<file path="src/rtl/rock_ramp_scheduler.sv">
// Ramps amp/freq setpoints one level per tick toward latched targets, freq before amp-up,
// with forced ramp-down while heart rate is bad. Optional: HR_TIMEOUT_WATCHDOG_EN.
module rock_ramp_scheduler #(
    parameter int MAX_LEVEL     = 7,
    parameter int DWELL_TICKS   = 4,
    parameter int HR_MIN        = 40,
    parameter int HR_MAX        = 180,
    parameter int RECOVER_TICKS = 8,
    parameter int HR_TIMEOUT    = 16
) (
    input  logic       clk,
    input  logic       reset,
    input  logic       tick,
    input  logic       req_valid,
    input  logic [2:0] amp_req,
    input  logic [2:0] freq_req,
    input  logic       hr_valid,
    input  logic [7:0] hartslag,
    output logic [2:0] amp,
    output logic [2:0] freq,
    output logic       busy,
    output logic       fault
);
    localparam int DW = $clog2(DWELL_TICKS + 1);
    localparam int RW = $clog2(RECOVER_TICKS + 1);
    localparam logic [2:0]    MAXL  = 3'(MAX_LEVEL);
    localparam logic [7:0]    HRLO  = 8'(HR_MIN);
    localparam logic [7:0]    HRHI  = 8'(HR_MAX);
    localparam logic [DW-1:0] DWELL = DW'(DWELL_TICKS);
    localparam logic [RW-1:0] RECOV = RW'(RECOVER_TICKS);

    typedef enum logic [1:0] {IDLE, STEP, DWELL_S, SAFE} state_t;

    state_t        state, state_nxt;
    logic [2:0]    tgt_amp, tgt_freq;
    logic [2:0]    amp_step, freq_step;
    logic [DW-1:0] dwell_cnt;
    logic [RW-1:0] rec_cnt;
    logic          hr_ok, hr_in_range, at_tgt;

    assign hr_in_range = (hartslag >= HRLO) && (hartslag <= HRHI);
    assign at_tgt      = (amp == tgt_amp) && (freq == tgt_freq);

    // Amplitude may only rise once frequency has settled.
    always_comb begin
        amp_step  = amp;
        freq_step = freq;
        if (amp > tgt_amp)        amp_step  = amp - 3'd1;
        else if (freq > tgt_freq) freq_step = freq - 3'd1;
        else if (freq < tgt_freq) freq_step = freq + 3'd1;
        else if (amp < tgt_amp)   amp_step  = amp + 3'd1;
    end

    always_ff @(posedge clk) begin
        if (reset) state <= IDLE;
        else       state <= state_nxt;
    end

    always_comb begin
        state_nxt = state;
        case (state)
            IDLE:    if (!hr_ok) state_nxt = SAFE;
                     else if (!at_tgt) state_nxt = STEP;
            STEP:    if (!hr_ok) state_nxt = SAFE;
                     else if (tick) state_nxt = DWELL_S;
            DWELL_S: if (!hr_ok) state_nxt = SAFE;
                     else if (tick && dwell_cnt <= DW'(1)) state_nxt = at_tgt ? IDLE : STEP;
            SAFE:    if (amp == 3'd0 && freq == 3'd0 && rec_cnt == RECOV) state_nxt = IDLE;
            default: state_nxt = IDLE;
        endcase
    end

    always_comb begin
        busy  = (state != IDLE);
        fault = (state == SAFE);
    end

    always_ff @(posedge clk) begin
        if (reset) begin
            tgt_amp  <= 3'd0;
            tgt_freq <= 3'd0;
        end else if (req_valid) begin
            tgt_amp  <= (amp_req  > MAXL) ? MAXL : amp_req;
            tgt_freq <= (freq_req > MAXL) ? MAXL : freq_req;
        end
    end

`ifdef HR_TIMEOUT_WATCHDOG_EN
    localparam int WW = $clog2(HR_TIMEOUT + 1);
    localparam logic [WW-1:0] HRTO = WW'(HR_TIMEOUT);
    logic [WW-1:0] wd_cnt;

    // Silence from the sensor is treated as a bad reading once the count saturates.
    always_ff @(posedge clk) begin
        if (reset) begin
            hr_ok  <= 1'b1;
            wd_cnt <= '0;
        end else if (hr_valid) begin
            hr_ok  <= hr_in_range;
            wd_cnt <= '0;
        end else if (tick && wd_cnt != HRTO) begin
            wd_cnt <= wd_cnt + WW'(1);
            if (wd_cnt + WW'(1) == HRTO) hr_ok <= 1'b0;
        end
    end
`else
    always_ff @(posedge clk) begin
        if (reset)         hr_ok <= 1'b1;
        else if (hr_valid) hr_ok <= hr_in_range;
    end
`endif

    always_ff @(posedge clk) begin
        if (reset) begin
            amp       <= 3'd0;
            freq      <= 3'd0;
            dwell_cnt <= '0;
            rec_cnt   <= '0;
        end else begin
            case (state)
                STEP: if (hr_ok && tick) begin
                    amp       <= amp_step;
                    freq      <= freq_step;
                    dwell_cnt <= DWELL;
                end
                DWELL_S: if (hr_ok && tick) dwell_cnt <= dwell_cnt - DW'(1);
                SAFE: begin
                    if (tick) begin
                        if (amp != 3'd0)       amp  <= amp - 3'd1;
                        else if (freq != 3'd0) freq <= freq - 3'd1;
                    end
                    if (state_nxt == IDLE || !hr_ok) rec_cnt <= '0;
                    else if (tick && rec_cnt != RECOV) rec_cnt <= rec_cnt + RW'(1);
                end
                default: ;
            endcase
        end
    end
endmodule
</file>
<file path="config.mk">
export PLATFORM = asap7
export DESIGN_NAME = rock_ramp_scheduler
export DESIGN_NICKNAME = d
export VERILOG_FILES = /design/src/rtl/rock_ramp_scheduler.sv
export SDC_FILE = /design/constraint.sdc
export NUM_CORES = 1
export LEC_CHECK = 0
export ABC_CLOCK_PERIOD_IN_PS = 961
export BUFFER_PORTS_ARGS = -buffer_cell BUFx2_ASAP7_75t_R
export CAP_MARGIN = 20
export CORE_UTILIZATION = 30
export CORNER = WC
export DETAILED_ROUTE_END_ITERATION = 12
export HOLD_SLACK_MARGIN = 15.0
export PLACE_DENSITY = 0.52
export SLEW_MARGIN = 10
export SYNTH_ARGS = -nofsm -noshare
export SYNTH_HDL_FRONTEND = slang
export SYNTH_SLANG_ARGS = --single-unit
</file>
<file path="constraint.sdc">
# times in ps, capacitances in fF
create_clock -name clk -period 961 [get_ports clk]
set_input_delay 192.2 -clock clk [delete_from_list [all_inputs] [get_ports clk]]
set_output_delay 192.2 -clock clk [all_outputs]
set_load 0.5 [all_outputs]
</file>
### Word-level counts from Yosys, hierarchy flattened

Index checks and enable logic that the tools add are counted.

* $add $sub $neg: 6
* $mul: 0
* divide/modulo/power cells: 0
* order comparisons: 7
* equality and inequality tests: 18
* shift operators: 0
* mux-type cells: 30
* bitwise gates (word level): 0
* reductions and logical operators: 23

Operator list (count)
* two-way mux 3 bit: 16
* one-hot mux 3 bit (2 select lines): 3
* two-way mux 2 bit: 7
* AND reduction 7 bit: 2
* != test 3 bit (second input constant): 4
* != test 2 bit (second input constant): 5
* subtractor 3 x 1 -> 3 bit (second input constant): 3
* greater-or-equal comparator 8 x 6 -> 1 bit (second input constant): 1
* <= comparator 8 bit (second input constant): 1
* two-way mux 4 bit: 2
* one-hot mux 2 bit (4 select lines): 1
* nonzero test 2 bit: 4
* logical AND 1 bit: 7
* adder 3 x 1 -> 3 bit (second input constant): 2
* == test 3 bit: 2
* greater-than comparator 3 bit: 2
* zero test 3 bit: 2
* less-than comparator 3 bit: 2
* nonzero test 3 bit: 2
* adder 4 x 1 -> 4 bit (second input constant): 1
* == test 2 bit (second input constant): 2
* == test 4 bit (second input constant): 1
* zero test 2 bit: 2
* != test 2 x 1 -> 1 bit (second input constant): 2
* 8 further kinds: 8

* bits in registers: 22
* bits in latches: 0
* memory bits (writable): 0
* ROM bits: 0
* input port bits: 19
* output and inout bits: 8
* memories: 0

### Depth between registers and ports, before layout

Gate-level depths: netlist of run 1.

* depth in word-level cells: 10
* depth in mapped cells: 10
* depth with buffers taken out: 8

### Least setup slack after synthesis of run 1

No wires, ideal clock.

* path type: input port to flip-flop
* start point: in tick
* end point: reg rec_cnt[0]
* setup time: 28.4 ps
* arrival: 463.6 ps
* setup slack: 469.0 ps
* cell stages on the path: 8
* path buffers: 1
* path through: BUFx2 > AND3x1 > NOR2x1 > AO21x1 > AO21x1 > AOI21x1 > OA21x2 > OA21x2

* word-level cells in the longest chain between the ends: 8

Ends and longest elaborated chain
* start, declared: line 13 `input logic tick,`
* logical AND 1 bit: line 67 `else if (tick && dwell_cnt <= DW'(1)) state_nxt = at_tgt ? IDLE : STEP;`
* two-way mux 2 bit: line 67
* two-way mux 2 bit: line 66 `DWELL_S: if (!hr_ok) state_nxt = SAFE;`
* one-hot mux 2 bit (4 select lines): line 61 `case (state)`
* zero test 2 bit: line 132 `if (state_nxt == IDLE || !hr_ok) rec_cnt <= '0;`
* logical OR 1 bit: line 132
* nonzero test 2 bit (no line)
* AND reduction 2 bit (no line)
* end signal, assigned: line 133 `else if (tick && rec_cnt != RECOV) rec_cnt <= rec_cnt + RW'(1);`
* end, declared: line 38 `logic [RW-1:0] rec_cnt;`

Several ways; a longest one is shown, not always the timed one.
A chain may end at the register's enable or synchronous reset.

### Worst setup path in the final report of run 1

* start point: reg state[1]
* end point: out fault

* word-level cells in the longest chain between the ends: 1

Ends and longest elaborated chain
* start, declared: line 34 `state_t state, state_nxt;`
* start signal, assigned: line 56 `else state <= state_nxt;`
* == test 2 bit: line 75 `fault = (state == SAFE);`
* end, declared: line 22 `output logic fault`

Every way passes these cells.

==> results.ini, run 1 <==
[logic_synthesis]
synth.net_count=204
synth.area.top_cells=DFFHQNx1_ASAP7_75t_R (28%), XNOR2x2_ASAP7_75t_R (6.2%), OA21x2_ASAP7_75t_R (6.2%)
postSynth.asyncResetShare=0
dominantRegCellSynth=DFFHQNx1_ASAP7_75t_R
synth_top_area_share=0.277
post-synth-top-area-cell=DFFHQNx1_ASAP7_75t_R
yosys_warnings=1
unique_masters_post_synth=34
synth.avg_cell_area_um2=0.125
number_of_instances_in_the_synthesized_netlist=185
synth.cell_area_um2=23.2
synth_sequential_area_ratio=0.277
ys_ff_latch=22

[route]
firstDrtPassIters=2
post-route-drc-count=0
drt-total-wl_um=389
post_drt_wl_per_cell_um=1.46
initial_drc_count=42
vias=1549
vias_per_cell=5.82
antenna_violating_nets_post_route=0

[timing]
finalWorstSetupSlack_ps=441
max_slew_headroom=0.369
timing.final.crit_share=0.541
rsz0062_at_grt=false
timing_max_transition_violations_final=0
worst_slew_pin_slew_ps=202
worst_clock_skew_ps=7.49
final_hold_viol_count=0
final_period_minus_worst_setup_slack_ps=520
whs_ps=111
setup_tns_ps=0
fmax_ghz=1.92
timing.final.setup_violations=0

[layout]
syn2layout_area_growth_pct=12.1
utilization=0.344
stdcell_count=266
diodes=0
final_layout_size_suffix_gt1_frac=0.450
design.final.nets=222

[critical_path]
worstSetupPathType=reg -> out
crit_path_top_delay_cell=DFFHQNx1_ASAP7_75t_R
crit_path_cell_trace=OR2x6 > INVx11 > BUFx2
worstSetupStartpointType=flip-flop
regToRegStartpoint=state[1]
crit_path_start=state[1]
endpoint_kind=output port
critPathRequiredTime_ps=769
max_stage_delay_ps=131
worstPathMaxFanout=10
rrSetupSlack_ps=499
cp_data_arrival_time_ps=328
worst-r2r-cell-count=8

[clock_network]
post-cts-setup-buffers=0
post_cts_hold_buffer_count=0
insertion_delay_ps=74
cts.reportedPaths.clkPinSlew_ps=64
cts_made_buffers=3
cts.htree.levels=1
clock_sink_count=22
clock-root-buffer=BUFx2_ASAP7_75t_R
cts_max_path_buffers=2
tritoncts=built
post_cts.resized_instances=0

[min_path]
worst_hold_startpoint=dwell_cnt[2]
holdPathStages=2
min_path_type=reg -> reg

[place]
place_congestion=0.533
portBuffers=26
placed_cells=262
dp_slack_ps=441
dpl.hpwl_um=298

[global_route]
grt_use_total=0.0437
grt_max_degree=19
global_route_wire_length_before_repair_um=641
globalRoute.totalOverflow=0
grt_pass1_vias=1414

[power]
total_power_per_unit_cell_area_nw_per_um2=2260
static-leakage-power_nw=336
ir_worst_vdd_mv=0.545

[floorplan]
core_region_area_um2=75.6
num_io_pins=27
std_cell_rows=32
initial_core_util=0.307
fp.dieH_um=10.8
die-width_um=10.8
die_area_um2=116

[flow_run]
cap_violations=0

[outcome]
outcome=complete, no violations

==> power breakdown <==
| group | total (mW) | internal [mW] | switching, mW |
|---|---|---|---|
| combinational | 0.0209 | 0.0115 | 0.00920 |
| clock | 0.0110 | 0.00400 | 0.00698 |
| sequential | 0.0269 | 0.0240 | 0.00287 |
| total | 0.0588 | 0.0394 | 0.0190 |
==> stage by stage <==
| step | power, mW | cell area [um^2] |
|---|---|---|
| CTS | 0.0592 | 26.0 |
| detailed placement | 0.0488 | 25.7 |
| global route | 0.0609 | 26.0 |
| global placement | 0.0489 | 25.7 |
| finish | 0.0588 | 26.0 |
| floorplan | 0.0468 | 23.2 |
==> cells in the mapped netlist (2+ instances only) <==
| library cell | n |
|---|---|
| NAND2x1_ASAP7_75t_R | 13 |
| OA31x2_ASAP7_75t_R | 2 |
| OR2x4_ASAP7_75t_R | 2 |
| AO21x1_ASAP7_75t_R | 12 |
| NAND3x1_ASAP7_75t_R | 3 |
| AOI21x1_ASAP7_75t_R | 4 |
| XNOR2x2_ASAP7_75t_R | 9 |
| AND2x4_ASAP7_75t_R | 2 |
| AND4x2_ASAP7_75t_R | 2 |
| OA211x2_ASAP7_75t_R | 10 |
| AO32x1_ASAP7_75t_R | 2 |
| BUFx6f_ASAP7_75t_R | 2 |
| AND2x2_ASAP7_75t_R | 14 |
| AND3x1_ASAP7_75t_R | 13 |
| NOR2x1_ASAP7_75t_R | 8 |
| DFFHQNx1_ASAP7_75t_R | 22 |
| BUFx2_ASAP7_75t_R | 10 |
| AO31x2_ASAP7_75t_R | 2 |
| INVx1_ASAP7_75t_R | 20 |
| OA21x2_ASAP7_75t_R | 14 |
| OR3x1_ASAP7_75t_R | 2 |
| XNOR2x1_ASAP7_75t_R | 5 |
==> cell families after synthesis <==
kind of cell,share of synthesized area
simple gates,0.270
compound gates,0.250
flops,0.277
xor+xnor,0.100
buf+inv,0.104
==> path summary, 6_finish.rpt <==
kind,to
max,fault
min,dwell_cnt[2]
max reg2reg,freq[1]
min reg2reg,dwell_cnt[2]
==> state kept, by name, indices dropped and copies added (netlist names) <==
name and flops:
amp 3, state 2, tgt_freq 3, freq 3, dwell_cnt 3, rec_cnt 4
hr_ok 1, tgt_amp 3
==> critical path, delay by kind of cell (launching register included) <==
| kind | cells | cell delay [ps] |
|---|---|---|
| buf+inv | 2 | 44 |
| flops | 1 | 131 |
| simple gates | 1 | 74 |
==> cell type report <==
type                            instances  area, um^2
Clock buffer                            4       0.335
Fill cell                             384        49.6
Inverter                               22        1.12
Multi-Input combinational cell        128        14.4
Sequential cell                        22        6.42
Tap cell                               64        1.87
Timing Repair Buffer                   26        1.90
==> cells in the final DEF (no fill, tap or decap), drive strengths merged <==
master and instances:
AND2 16, AND3 13, AND4 2, AND5 1, AO21 12, AO22 1
AO221 1, AO31 2, AO32 2, AOI21 4, BUF 30, DFFHQN 22
INV 22, NAND2 13, NAND3 3, NOR2 8, NOR3 1, OA21 14
OA211 10, OA31 2, OAI21 1, OAI22 1, OR2 4, OR3 2
OR4 1, XNOR2 14
==> per-layer routing <==
| metal | up-vias | wire length [um] | track usage |
|---|---|---|---|
| M4 | 15 | 24 | 0.0178 |
| M3 | 77 | 172 | 0.0780 |
| M6 | 0 | 0 | 0 |
| M5 | 0 | 13 | 0.0119 |
| M1 | 645 | - | - |
| M2 | 812 | 178 | 0.106 |
| M7 | - | 0 | 0 |
No activity file was read; power rests on OpenSTA's default activity.
==> run 2: changes to the inputs <==
Settings changed: ABC_CLOCK_PERIOD_IN_PS 961 to 460, PLACE_DENSITY 0.52 to 0.54.
Clock period 961 ps to 460 ps, I/O delays scaled along.
==> results.ini, run 2 (synthesized netlist as in run 1, its figures left out) <==
[critical_path]
critPathRequiredTime_ps=515
cp_data_arrival_time_ps=488
worstSetupStartpointType=flip-flop
worstPathMaxFanout=6
worstSetupPathType=reg -> reg
endpoint_kind=flip-flop

[route]
vias=1553
initial_drc_count=35
firstDrtPassIters=4
post_drt_wl_per_cell_um=1.46
post-route-drc-count=0
antenna_violating_nets_post_route=0
drt-total-wl_um=398
vias_per_cell=5.69

[layout]
largest_register_ffs=4
final_layout_size_suffix_gt1_frac=0.469
layout.cells.most_common=BUFx2_ASAP7_75t_R
design.final.nets=229
top_register=rec_cnt
syn2layout_area_growth_pct=14.3
diodes=0
final_cell_mix=BUFx2_ASAP7_75t_R (36), DFFHQNx1_ASAP7_75t_R (22), INVx1_ASAP7_75t_R (20), OA21x2_ASAP7_75t_R (14), AND2x2_ASAP7_75t_R (14)

[clock_network]
post_cts.resized_instances=0
cts_made_buffers=3
cts_max_path_buffers=2
post_cts_hold_buffer_count=0
cts.reportedPaths.clkPinSlew_ps=62
clock-root-buffer=BUFx2_ASAP7_75t_R
tritoncts=built
post-cts-setup-buffers=0
clock_sink_count=22
cts.htree.levels=1
insertion_delay_ps=73

[floorplan]
std_cell_rows=32
fp.dieH_um=10.8
initial_core_util=0.307
core_region_area_um2=75.6
die_area_um2=116
die-width_um=10.8
num_io_pins=27

[power]
total_power_per_unit_cell_area_nw_per_um2=4660
ir_worst_vdd_mv=1.08
static-leakage-power_nw=345

[timing]
worst_clock_skew_ps=7.51
whs_ps=33.1
timing.final.crit_share=0.941
max_slew_headroom=0.374
final_hold_viol_count=0
final_period_minus_worst_setup_slack_ps=433
fmax_ghz=2.31
timing_max_transition_violations_final=0
setup_tns_ps=0
worst_slew_pin_slew_ps=200
timing.final.setup_violations=0
rsz0062_at_grt=false

[global_route]
global_route_wire_length_before_repair_um=654
globalRoute.totalOverflow=0
grt_pass1_vias=1473
grt_max_degree=19
grt_use_total=0.0450

[min_path]
min_path_type=in -> reg

[place]
portBuffers=26
place_congestion=0.518
dpl.hpwl_um=314

[flow_run]
cap_violations=0

[outcome]
outcome=complete, no violations

[run 2: changes by cell type in the layout (fill, tap and decap cells not counted)]
cell | previous run | this run
BUFx2_ASAP7_75t_R | 29 | 36
[run 2: worst paths after layout]
path	slack (ps)	cells after the start	startpoint	end
setup / recovery	27	6	amp[1]	freq[2]
hold / removal	33	2	reset	dwell_cnt[2]
setup reg to reg	27	6	amp[1]	freq[2]
hold reg to reg	108	2	dwell_cnt[2]	dwell_cnt[2]
[run 2: cell type report]
cell class	instances	area [um^2]
timing repair buffer	33	2.41
fill	362	49.1
tap	64	1.87
clock buffer	4	0.335
inverter	22	1.12
sequential	22	6.42
multi-input combinational	128	14.4
[run 2: worst max-delay path: stages (launching register included)]
cell	delay, ps
DFFHQNx1_ASAP7_75t_R	122
OA31x2_ASAP7_75t_R	65
OA31x2_ASAP7_75t_R	53
AO21x1_ASAP7_75t_R	53
OA211x2_ASAP7_75t_R	67
XNOR2x1_ASAP7_75t_R	21
AND2x4_ASAP7_75t_R	33
[run 2: through the flow]
stage	util	total power, mW	setup WS, ps	instances	instance area [um^2]
finish	0.351	0.124	27.1	273	26.5
detailed placement	0.346	0.103	30.6	269	26.2
floorplan	-	0.0974	24.7	185	23.2
CTS	0.351	0.125	26.3	273	26.5
global route	0.351	0.128	12.1	273	26.5
global placement	0.346	0.103	32.2	269	26.2
[run 2: layer usage]
metal | wire (um) | track usage
M7 | 0 | 0
M4 | 29 | 0.0203
M5 | 15 | 0.0122
M3 | 183 | 0.0843
M6 | 0 | 0
M2 | 169 | 0.103
[run 2: power breakdown]
group | internal (mW) | switching [mW]
Combinational | 0.0252 | 0.0213
Sequential | 0.0501 | 0.00422
Clock | 0.00835 | 0.0141
==> run 3: changes to the inputs <==
Settings changed: ABC_AREA set to 1.
==> results.ini, run 3 <==
[place]
portBuffers=26
dpl.hpwl_um=333
dp_slack_ps=14.9
total_cell_area_at_the_placement_stage_um2=27.6
place_congestion=0.527

[floorplan]
std_cell_rows=32
initial_core_util=0.311
fp.dieH_um=10.9
die_area_um2=119
die-width_um=10.9
num_io_pins=27
core_region_area_um2=76.5

[critical_path]
worstSetupStartpointType=flip-flop
worstSetupPathType=reg -> reg
worst_path_most_repeated_cell=OAI21x1_ASAP7_75t_R
cp_data_arrival_time_ps=499
timing.critical_path.buf_inv=1
endpoint_kind=flip-flop
max_stage_delay_ps=122
critPathRequiredTime_ps=519
worstPathMaxFanout=8
crit_family=flip-flops
crit_path_top_delay_cell=DFFHQNx1_ASAP7_75t_R
crit_path_cell_trace=XOR2x2 > NOR3x1 > AOI21x1 > OAI21x1 > NAND2x1 > OAI21x1 > OAI21x1 > BUFx6f > AND2x2 > NOR2x2

[global_route]
globalRoute.totalOverflow=0
grt_max_degree=13
grt_pass1_vias=1614
global_route_wire_length_before_repair_um=675
grt_use_total=0.0433

[clock_network]
cts_made_buffers=3
cts.htree.levels=1
cts.reportedPaths.clkPinSlew_ps=62
clock-root-buffer=BUFx2_ASAP7_75t_R
tritoncts=built
clock_sink_count=22
post_cts_hold_buffer_count=0
cts_max_path_buffers=2
insertion_delay_ps=73

[logic_synthesis]
synth_most_common_cell=INVx1_ASAP7_75t_R
yosys_warnings=1
dominantRegCellSynth=DFFHQNx1_ASAP7_75t_R
postSynth.asyncResetShare=0
unique_masters_post_synth=27
ys_ff_latch=22
synth.top_cells.by_count=INVx1_ASAP7_75t_R (24), DFFHQNx1_ASAP7_75t_R (22), OA21x2_ASAP7_75t_R (22)
synth.avg_cell_area_um2=0.121
synth.area.top_cells=DFFHQNx1_ASAP7_75t_R (27%), OA21x2_ASAP7_75t_R (9.4%), NOR2x1_ASAP7_75t_R (7.4%)
synth.net_count=216
post-synth-top-area-cell=DFFHQNx1_ASAP7_75t_R
synth_sequential_area_ratio=0.270
synth.cell_area_um2=23.8
synth_top_area_share=0.270
number_of_instances_in_the_synthesized_netlist=197

[route]
vias_per_cell=5.35
m2Wirelength_um=179
m3RoutedLength_um=180
firstDrtPassIters=3
initial_drc_count=21
antenna_violating_nets_post_route=0
dr_wl_m4_um=25
vias=1611
post-route-drc-count=0
drt-total-wl_um=399
post_drt_wl_per_cell_um=1.33

[layout]
layout_fillers=415
final_cell_mix=BUFx2_ASAP7_75t_R (46), INVx1_ASAP7_75t_R (24), OA21x2_ASAP7_75t_R (22), DFFHQNx1_ASAP7_75t_R (22), NOR2x1_ASAP7_75t_R (20)
utilization=0.373
diodes=0
final_design_area_no_fill_um2=28.5
syn2layout_area_growth_pct=19.8
design.final.nets=257
top_register=rec_cnt
multi_input_logic_area_um2=15.0
layout.cells.most_common=BUFx2_ASAP7_75t_R
largest_register_ffs=4
final_layout_size_suffix_gt1_frac=0.502
sequential_cell_area_um2=6.42

[outcome]
outcome=complete, no violations

[flow_run]
cap_violations=0

[min_path]
min_path_type=in -> reg

[timing]
fmax_ghz=2.27
worst_slew_pin_slew_ps=143
worst_clock_skew_ps=6.65
final_hold_viol_count=0
timing_max_transition_violations_final=0
finalWorstSetupSlack_ps=19.8
final_period_minus_worst_setup_slack_ps=440
timing.final.crit_share=0.957
timing.final.setup_violations=0
max_slew_headroom=0.554

[power]
static-leakage-power_nw=339
ir_worst_vdd_mv=1.86
total_power_per_unit_cell_area_nw_per_um2=8540

-- run 3: per-layer routing --
metal | share of wire | vias up | global-route usage
M6 | 0 | 0 | 0
M1 | - | 706 | -
M5 | 0.035 | 0 | 0.0163
M4 | 0.063 | 13 | 0.0171
M3 | 0.45 | 52 | 0.0801
M2 | 0.45 | 840 | 0.0980
M7 | 0 | - | 0
-- run 3: power by group --
group,internal (mW),total (mW),switching (mW)
sequential,0.0602,0.0722,0.0120
combinational,0.0756,0.149,0.0726
clock,0.00835,0.0227,0.0143
total,0.144,0.243,0.0989
-- run 3: final cells by class --
class	instances	area share
multi-input combinational	136	0.528
sequential	22	0.225
timing repair buffer	47	0.124
tap	64	0.0655
inverter	28	0.0455
clock buffer	4	0.0118
-- run 3: per-stage QoR --
step | std cells | power [mW] | setup TNS, ps | hold WS [ps]
after floorplan | 197 | 0.200 | 0 | 96.2
after global placement | 291 | 0.219 | 0 | 99.7
after detailed placement | 291 | 0.219 | 0 | 99.9
after CTS | 295 | 0.242 | 0 | 39.1
after global routing | 301 | 0.256 | -12.7 | 36.6
final | 301 | 0.243 | 0 | 44.2
-- run 3: logic make-up after synthesis --
family	count (synthesis)	share of synthesized area
simple gates	67	0.289
compound gates	55	0.251
buf+inv	39	0.0980
flops	22	0.270
xor+xnor	12	0.0809
fa+ha+maj	2	0.0110
-- run 3: repair_timing --
item                                    in CTS  in global routing
resized for setup                            0                  2
setup buffers                                0                  6
endpoints found under the setup margin       0                  6
-- run 3: path summary, 6_finish.rpt --
kind | slack [ps] | from | endpoint | cells past startpoint
setup reg to reg | 20 | amp[2] | rec_cnt[2] | 10
hold / removal | 44 | amp_req[2] | tgt_amp[2] | 2
hold reg to reg | 99 | freq[2] | freq[2] | 1
setup / recovery | 20 | amp[2] | rec_cnt[2] | 10
-- run 3: worst reg2reg max path, delay by kind of cell, from the launching register on --
family	cells	stage delay (ps)
DFF	1	122
xor gates and xnor gates	1	64
AOI/OAI and AO/OA	4	96
buffers and inverters	1	37
and+or+nand+nor	4	107
